$ cat src/rtl/tex_texel_fetch.sv
`default_nettype none
// ============================================================================
// Module      : tex_texel_fetch
// Description : Texel fetch stage of the texture unit. Turns one texel
//               coordinate request into a byte address (linear, 4x4-tiled
//               or ETC2/EAC block layout), reads the one or two 16-byte
//               lines that hold the texel and hands the texel bytes,
//               right-aligned and zero-extended to 128 bits, to the color
//               decoder together with the format code.
// Ports       : clk, rst_n (async, active low)
//               req_*   : request handshake + base/u/v/width_log2/format
//               mem_*   : 128-bit line read port, responses in order
//               out_*   : texel word handshake toward the decoder
//               cache_flush : invalidates the line cache when present
// Options     : TEX_FETCH_LINE_CACHE_EN - single-entry line cache that
//               lets a non-straddling request that hits skip memory.
// Revision    : 1.0 - initial release
// ============================================================================
module tex_texel_fetch (
    input  logic         clk,
    input  logic         rst_n,
    input  logic         req_valid,
    output logic         req_ready,
    input  logic [31:0]  req_base,
    input  logic [11:0]  req_u,
    input  logic [11:0]  req_v,
    input  logic [3:0]   req_width_log2,
    input  logic [4:0]   req_format,
    input  logic         cache_flush,
    output logic         mem_req_valid,
    input  logic         mem_req_ready,
    output logic [31:0]  mem_addr,
    input  logic         mem_rsp_valid,
    input  logic [127:0] mem_rsp_data,
    output logic         out_valid,
    input  logic         out_ready,
    output logic [127:0] out_data,
    output logic [4:0]   out_format
);

    typedef enum logic [2:0] {
        S_IDLE  = 3'd0,
        S_CALC  = 3'd1,
        S_REQ0  = 3'd2,
        S_WAIT0 = 3'd3,
        S_REQ1  = 3'd4,
        S_WAIT1 = 3'd5,
        S_OUT   = 3'd6
    } state_t;

    // Bytes occupied by one texel (or one compressed block) in memory.
    function automatic logic [4:0] f_bytes(input logic [4:0] fmt);
        logic [4:0] n;
        n = 5'd4;
        if (fmt[1:0] == 2'b01) n = 5'd2;
        case (fmt)
            5'b00000:                   n = 5'd3;
            5'b00100:                   n = 5'd4;
            5'b00011, 5'b00111:         n = 5'd4;  // 24-bit tiled is padded
            5'b01011, 5'b01111:         n = 5'd2;
            5'b10011:                   n = 5'd1;
            5'b10111:                   n = 5'd2;
            5'b00010, 5'b10010,
            5'b10110:                   n = 5'd8;
            5'b00110:                   n = 5'd16;
            default:                    ;
        endcase
        return n;
    endfunction

    // Pick n bytes starting at byte o of {l1, l0}; bytes above n are zero.
    function automatic logic [127:0] f_extract(input logic [127:0] l1,
                                               input logic [127:0] l0,
                                               input logic [3:0]   o,
                                               input logic [4:0]   n);
        logic [255:0] cat;
        logic [127:0] res;
        cat = {l1, l0} >> {o, 3'b000};
        res = cat[127:0];
        for (int k = 0; k < 16; k++) begin
            if (k >= {27'd0, n}) res[8*k +: 8] = 8'h00;
        end
        return res;
    endfunction

    state_t         r_state;
    logic [31:0]    r_base;
    logic [11:0]    r_u;
    logic [11:0]    r_v;
    logic [3:0]     r_wl;
    logic [4:0]     r_fmt;
    logic [31:0]    r_addr;
    logic [4:0]     r_n;
    logic           r_straddle;
    logic [127:0]   r_line0;
    logic           r_mem_req_valid;
    logic [31:0]    r_mem_addr;
    logic           r_out_valid;
    logic [127:0]   r_out_data;
    logic [4:0]     r_out_format;

`ifdef TEX_FETCH_LINE_CACHE_EN
    logic           r_cache_valid;
    logic [27:0]    r_cache_tag;
    logic [127:0]   r_cache_data;
    logic           w_hit;
`else
    logic           w_unused;
    assign w_unused = cache_flush;
`endif

    logic [4:0]     w_n;
    logic [11:0]    w_umask;
    logic [11:0]    w_u_m;
    logic [31:0]    w_trow;
    logic [31:0]    w_tile;
    logic [31:0]    w_idx;
    logic [31:0]    w_off;
    logic [31:0]    w_addr;
    logic           w_straddle;

    // Address arithmetic works on the request fields captured at accept
    // time and is registered at the end of CALC.
    always_comb begin
        w_n     = f_bytes(r_fmt);
        w_umask = (12'd1 << r_wl) - 12'd1;
        w_u_m   = r_u & w_umask;
        // (v>>2) * (width>>2); width below 4 has no whole tile columns.
        w_trow  = (r_wl < 4'd2) ? 32'd0 : ({22'd0, r_v[11:2]} << (r_wl - 4'd2));
        w_tile  = w_trow + {22'd0, w_u_m[11:2]};
        case (r_fmt[1:0])
            2'b11:   w_idx = {w_tile[27:0], r_v[1:0], w_u_m[1:0]};
            2'b10:   w_idx = w_tile;
            default: w_idx = ({20'd0, r_v} << r_wl) + {20'd0, w_u_m};
        endcase
        w_off      = w_idx * {27'd0, w_n};
        w_addr     = r_base + w_off;
        w_straddle = ({2'b00, w_addr[3:0]} + {1'b0, w_n}) > 6'd16;
    end

`ifdef TEX_FETCH_LINE_CACHE_EN
    // A flush arriving during CALC is treated as already applied.
    assign w_hit = r_cache_valid && !cache_flush && !w_straddle &&
                   (r_cache_tag == w_addr[31:4]);
`endif

    always_ff @(posedge clk or negedge rst_n) begin
        if (!rst_n) begin
            r_state         <= S_IDLE;
            r_base          <= 32'd0;
            r_u             <= 12'd0;
            r_v             <= 12'd0;
            r_wl            <= 4'd0;
            r_fmt           <= 5'd0;
            r_addr          <= 32'd0;
            r_n             <= 5'd0;
            r_straddle      <= 1'b0;
            r_line0         <= 128'd0;
            r_mem_req_valid <= 1'b0;
            r_mem_addr      <= 32'd0;
            r_out_valid     <= 1'b0;
            r_out_data      <= 128'd0;
            r_out_format    <= 5'd0;
`ifdef TEX_FETCH_LINE_CACHE_EN
            r_cache_valid   <= 1'b0;
            r_cache_tag     <= 28'd0;
            r_cache_data    <= 128'd0;
`endif
        end else begin
            case (r_state)
                S_IDLE: begin
                    if (req_valid) begin
                        r_base  <= req_base;
                        r_u     <= req_u;
                        r_v     <= req_v;
                        r_wl    <= req_width_log2;
                        r_fmt   <= req_format;
                        r_state <= S_CALC;
                    end
                end
                S_CALC: begin
                    r_addr     <= w_addr;
                    r_n        <= w_n;
                    r_straddle <= w_straddle;
`ifdef TEX_FETCH_LINE_CACHE_EN
                    if (w_hit) begin
                        r_out_data   <= f_extract(128'd0, r_cache_data, w_addr[3:0], w_n);
                        r_out_format <= r_fmt;
                        r_out_valid  <= 1'b1;
                        r_state      <= S_OUT;
                    end else
`endif
                    begin
                        r_mem_addr      <= {w_addr[31:4], 4'b0000};
                        r_mem_req_valid <= 1'b1;
                        r_state         <= S_REQ0;
                    end
                end
                S_REQ0, S_REQ1: begin
                    if (mem_req_ready) begin
                        r_mem_req_valid <= 1'b0;
                        r_state         <= (r_state == S_REQ0) ? S_WAIT0 : S_WAIT1;
                    end
                end
                S_WAIT0: begin
                    if (mem_rsp_valid) begin
`ifdef TEX_FETCH_LINE_CACHE_EN
                        r_cache_valid <= 1'b1;
                        r_cache_tag   <= r_mem_addr[31:4];
                        r_cache_data  <= mem_rsp_data;
`endif
                        if (r_straddle) begin
                            r_line0         <= mem_rsp_data;
                            r_mem_addr      <= {r_addr[31:4] + 28'd1, 4'b0000};
                            r_mem_req_valid <= 1'b1;
                            r_state         <= S_REQ1;
                        end else begin
                            r_out_data   <= f_extract(128'd0, mem_rsp_data, r_addr[3:0], r_n);
                            r_out_format <= r_fmt;
                            r_out_valid  <= 1'b1;
                            r_state      <= S_OUT;
                        end
                    end
                end
                S_WAIT1: begin
                    if (mem_rsp_valid) begin
`ifdef TEX_FETCH_LINE_CACHE_EN
                        r_cache_valid <= 1'b1;
                        r_cache_tag   <= r_mem_addr[31:4];
                        r_cache_data  <= mem_rsp_data;
`endif
                        r_out_data   <= f_extract(mem_rsp_data, r_line0, r_addr[3:0], r_n);
                        r_out_format <= r_fmt;
                        r_out_valid  <= 1'b1;
                        r_state      <= S_OUT;
                    end
                end
                S_OUT: begin
                    if (out_ready) begin
                        r_out_valid <= 1'b0;
                        r_state     <= S_IDLE;
                    end
                end
                default: r_state <= S_IDLE;
            endcase
`ifdef TEX_FETCH_LINE_CACHE_EN
            // Placed last so a flush overrides a fill on the same edge.
            if (cache_flush) r_cache_valid <= 1'b0;
`endif
        end
    end

    assign req_ready     = (r_state == S_IDLE);
    assign mem_req_valid = r_mem_req_valid;
    assign mem_addr      = r_mem_addr;
    assign out_valid     = r_out_valid;
    assign out_data      = r_out_data;
    assign out_format    = r_out_format;

endmodule
`default_nettype wire

$ cat config.mk
export PLATFORM = ihp-sg13g2
export DESIGN_NAME = tex_texel_fetch
export DESIGN_NICKNAME = d
export VERILOG_FILES = /design/src/rtl/tex_texel_fetch.sv
export SDC_FILE = /design/constraint.sdc
export NUM_CORES = 2
export LEC_CHECK = 0
export ABC_AREA = 0
export BUFFER_PORTS_ARGS = -buffer_cell sg13g2_buf_2
export CAP_MARGIN = 20
export CORE_MARGIN = 18
export CORE_UTILIZATION = 61
export DETAILED_ROUTE_END_ITERATION = 12
export GPL_ROUTABILITY_DRIVEN = 0
export GPL_TIMING_DRIVEN = 0
export PLACE_DENSITY = 0.82
export SKIP_CTS_REPAIR_TIMING = 1
export SYNTH_ARGS = -nofsm -noshare
export SYNTH_HDL_FRONTEND = slang
export SYNTH_SLANG_ARGS = --single-unit
export TNS_END_PERCENT = 5
$ cat constraint.sdc
create_clock -name clk -period 4.45 [get_ports clk]
set_input_delay 0.89 -clock clk [delete_from_list [all_inputs] [get_ports clk]]
set_output_delay 0.89 -clock clk [all_outputs]
set_load 0.02 [all_outputs]
After elaboration in Yosys (flattened, before gate mapping):

Cells that the tools add are included.

* $add $sub $neg: 7
* multiply operators: 1
* magnitude comparators: 18
* equal/unequal tests: 27
* shift-type cells: 5
* muxes and demuxes: 64
* bitwise gates (word level): 1
* reduce and logical (&&, ||, !) cells: 17

Operators by type and width (count)
* 128-bit 2-to-1 mux: 3
* 8-bit 2-to-1 mux: 32
* 128-bit one-hot mux with 2 select lines: 1
* 256-bit by 7-bit right shift with 128-bit output: 1
* 32-bit one-hot mux with 2 select lines: 2
* 128-bit by 7-bit right shift with 128-bit output: 1
* 32-bit 2-to-1 mux: 3
* 4-bit by 5-bit greater-or-equal comparator with 1-bit output, first input constant: 8
* 32-bit by 10-bit adder with 32-bit output: 1
* 32-bit by 12-bit adder with 32-bit output: 1
* 32-bit adder: 1
* 32-bit by 5-bit multiplier with 32-bit output: 1
* 10-bit by 4-bit left shift with 32-bit output: 1
* 12-bit by 4-bit left shift with 32-bit output: 1
* 5-bit one-hot mux with 6 select lines: 1
* 28-bit by 1-bit adder with 28-bit output, second input constant: 1
* 3-bit 2-to-1 mux: 7
* 5-bit equality test, second input constant: 4
* 3-bit by 5-bit greater-or-equal comparator with 1-bit output, first input constant: 4
* 3-bit one-hot mux with 6 select lines: 1
* 5-bit by 3-bit equality test with 1-bit output, second input constant: 3
* 5-bit 2-to-1 mux: 3
* 2-bit inequality test, second input constant: 7
* 12-bit bitwise AND: 1
* 29 further kinds: 51

* register bits after elaboration: 401

Logic depth before layout (Yosys ltp):

* depth after elaboration: 9
* depth in mapped cells: 27
* depth with buffers taken out: 17

Worst setup path before layout:

OpenSTA, ideal clock, no wires.

* kind: flip-flop to flip-flop
* from: register r_wl[0]
* to: register r_mem_addr[31], in the netlist mem_addr[31]
* setup time: 0.123 ns
* arrival: 2.971 ns
* data required time: 4.327 ns
* setup slack: 1.356 ns
* cell stages (with the launch flop): 26
* period minus slack after synthesis: 3.094 ns
* cell sequence: dfrbpq_1 > buf_16 > buf_16 > mux2_1 > buf_4 > and2_1 > nor4_2 > or3_1 > buf_8 > a221oi_1 > or4_1 > nor3_2 > a221oi_1 > nand3b_1 > buf_2 > a221oi_1 > buf_2 > nor4_2 > or3_1 > buf_4 > a221oi_1 > nand2_2 > o21ai_1 > buf_4 > nand4_1 > nand4_1

* cells in the longest elaborated chain, start to end: 8
* elaborated cells on any way between the ends: 14

RTL lines
* from (decl): line 90 `logic [3:0] r_wl;`
* from (signal assigned): line 176 `r_wl <= req_width_log2;`
* 4-bit by 2-bit subtractor with 4-bit output or 1-bit by 4-bit left shift with 12-bit output (tied branches): line 129, 126
* 10-bit by 4-bit left shift with 32-bit output or 12-bit by 1-bit subtractor with 12-bit output (tied branches): line 129, 126
* 32-bit 2-to-1 mux or 12-bit bitwise AND (tied branches): line 129, 127
* 32-bit by 10-bit adder with 32-bit output or 32-bit by 12-bit adder with 32-bit output (tied branches): line 130, 134
* 32-bit one-hot mux with 2 select lines *: line 131 `case (r_fmt[1:0])`
* 32-bit by 5-bit multiplier with 32-bit output *: line 136 `w_off = w_idx * {27'd0, w_n};`
* 32-bit adder *: line 137 `w_addr = r_base + w_off;`
* 32-bit one-hot mux with 2 select lines *: line 170 `case (r_state)`
* to (signal assigned): line 194 `r_mem_addr <= {w_addr[31:4], 4'b0000};`
* to (signal assigned): line 214 `r_mem_addr <= {r_addr[31:4] + 28'd1, 4'b0000};`
* to (decl): line 97 `logic [31:0] r_mem_addr;`

Mark *: on every way between the ends. The rest lies on a longest branch, timed or not.
A chain may end at the register's enable or synchronous reset.

Worst setup path after layout:

* from: register r_wl[1]
* to: register r_mem_addr[20], in the netlist mem_addr[20]

The elaborated chain is that of the path after synthesis.

==> impl_metrics.json <==
{
  "grt_use_metal4_pct": 5.92,
  "busiest_layer": "Metal2",
  "setup-violations-final": 0,
  "fmaxAchievable_mhz": 234,
  "core_area_sq_um": 97000,
  "drv_cap": 0,
  "timing.final.ws_setup_ns": 0.181,
  "synthFlopType": "dfrbpq_1",
  "io-pin-count": 368,
  "final.period_utilization_pct": 95.9,
  "hpwlAfterDp_um": 167000,
  "routed_via_density": 7.69,
  "clkSlewWorstSetupHoldPaths_ns": 0.03,
  "slew_headroom_pct": 81.5,
  "hold_path_end": "out_data[11]",
  "worstPathArrival_ns": 4.46,
  "dieArea_sq_um": 122000,
  "tritoncts": "built",
  "htreeDepth": 3,
  "r2r_start": "r_wl[1]",
  "cp_slowest_cell": "mux4_1",
  "fin_hold_ws_ns": 0.281,
  "ys_seq_area_share_pct": 32.4,
  "fin_nets": 4793,
  "grtUsagemetal3_pct": 30.9,
  "syn_area_per_cell_sq_um": 15.6,
  "drc": 0,
  "r2r_end": "mem_addr[20]",
  "whs_path_depth": 2,
  "die_w_um": 350,
  "drv_fanout": 0,
  "ctsLongestPathBuffers": 3,
  "ant_nets": 0,
  "yosysUniqueCellTypes": 41,
  "worstPathMaxFanout": 8,
  "nWellTaps": 0,
  "crit_top_cell": "buf_2",
  "diodes": 0,
  "cp-start-kind": "flip-flop",
  "area_growth_pct": 14.5,
  "die_y_um": 350,
  "worst_pin_slew_ns": 0.463,
  "reg2reg_depth": 32,
  "hp-class": "reg2reg",
  "slowest_delay_ns": 0.30,
  "fp-row-count": 82,
  "synth_seq_cells": 397,
  "finalCriticalPeriod_ns": 4.27,
  "status": "finished, final reports clean",
  "regToRegSetupSlack_ns": 0.18,
  "grt_util_all_layers_pct": 20.4,
  "start_util_pct": 61.8,
  "netlist_area_sq_um": 60000,
  "fin_util_pct": 70.8,
  "gr-total-overflow": 0,
  "worst-path-buf-inv": 17,
  "wl_per_cell_um": 43.2,
  "grt_antenna_before_repair": 0,
  "yosysWarningCount": 1,
  "setup_tns_ns": 0,
  "synthCells": 3838,
  "clock_latency_ns": 0.31,
  "dr.first_iter.drc_count": 4952,
  "cp-startpoint": "r_wl[1]",
  "cp_top_family": "buffers and inverters",
  "skew_ns": 0.0203,
  "grt_max_degree": 9,
  "cts_root_buf": "buf_16",
  "timing_hold_violations_final": 0,
  "wl_um": 198000,
  "crit_required_ns": 4.64,
  "grt_pass1_vias": 33365,
  "preCtsSetupSlack_ns": -0.466,
  "maxSlewViolCount": 0,
  "cts_buffers": 59,
  "metal2_usage_pct": 43.2,
  "grt_pass1_wl_um": 277000,
  "numPortBuffers": 361,
  "drive_gt1_share_pct": 13.1,
  "worstSetupEndpointType": "flip-flop",
  "first_pass_iters": 5,
  "numClockSinks": 397,
  "hp-start": "out_data[11]",
  "via_count": 35353,
  "timing_worst_setup_path_type": "reg2reg"
}
[tightest hold or removal path, stage by stage, from the launching register on]
cell,delay (ns)
dfrbpq_1,0.17
nand2_1,0.04
o21ai_1,0.04
[final cells by class]
type,instances,area [sq um]
repair buffers,691,5710
tie cells,4,29.0
multi-input cells,2876,35600
plain buffers,491,4560
flip-flops and latches,397,19400
inverters,73,399
clock buffers,66,2970
fillers,4373,28300
[cells in the final DEF, fill, tap and decap left out, drive strengths merged]
cell type and instances:
a21oi 199, or3 17, and4 13, dfrbpq 397, mux4 52, tielo 4
a221oi 53, o21ai 351, or2 23, nor2 264, nor4 10, xor2 45
and2 68, a22oi 144, nand2 376, and3 26, mux2 783, nor2b 26
nand2b 43, nand3b 10, nand4 24, nor3 94, a21o 62, inv 73
buf 1248, or4 3, xnor2 93, nand3 97
[cell usage after synthesis (all sizes together), types with 13 or more instances]
library cell  instances  area share [%]
mux2                783              24
buf                 491             7.6
dfrbpq              397              32
nand2               376             4.6
o21ai               351             5.3
nor2                264             3.2
a21oi               199             3.1
a22oi               144             2.6
nand3                97             1.5
nor3                 94             1.5
xnor2                93             2.3
inv                  73            0.67
and2                 68             1.0
a21o                 62             1.3
a221oi               53             1.3
mux4                 52             3.3
xor2                 45             1.1
nand2b               43            0.65
and3                 26            0.55
nor2b                26            0.41
nand4                24            0.44
or2                  23            0.35
or3                  17            0.36
and4                 13            0.31
[logic make-up after synthesis]
logic type	after synthesis	share of synthesized area (%)
AOI/OAI and AO/OA	809	13.6
xor gates and xnor gates	138	3.34
buffers and inverters	564	8.27
DFF	397	32.4
muxes	835	27.0
other	1	0.0121
and+or+nand+nor	1094	15.4
[worst max-delay path by stage]
stage	to	slack [ns]	cells past startpoint
6_report	mem_addr[20]	0.18	32
5_1_grt	r_addr[20]	-0.008	32
4_1_cts	mem_addr[31]	-0.49	29
3_5_place_dp	mem_addr[31]	-0.47	29
3_3_place_gp	r_line0[1]	-1.57	1
2_1_floorplan	mem_addr[31]	1.36	25
[sequential cells by signal (all words and copies together), names as in the netlist]
name,count
mem_addr,28
mem_req_valid,1
out_data,128
out_format,5
out_valid,1
r_addr,32
r_base,32
r_fmt,5
r_line0,128
r_n,5
r_state,3
r_straddle,1
r_u,12
r_v,12
r_wl,4
[per-layer routing]
layer / wire, um / share of wire (%)
Metal5: 10200 / 5.1
Metal4: 30300 / 15
Metal3: 81900 / 41
Metal2: 76100 / 38
[stage by stage]
stage               cells  cell area, sq um
global placement     4202             63300
floorplan            3841             60000
detailed placement   4522             65600
CTS                  4588             68600
global route         4598             68700
finish               4598             68700
Power is not shown: default switching activity piles up to over one toggle a cycle in this logic, so the estimate is an artifact.
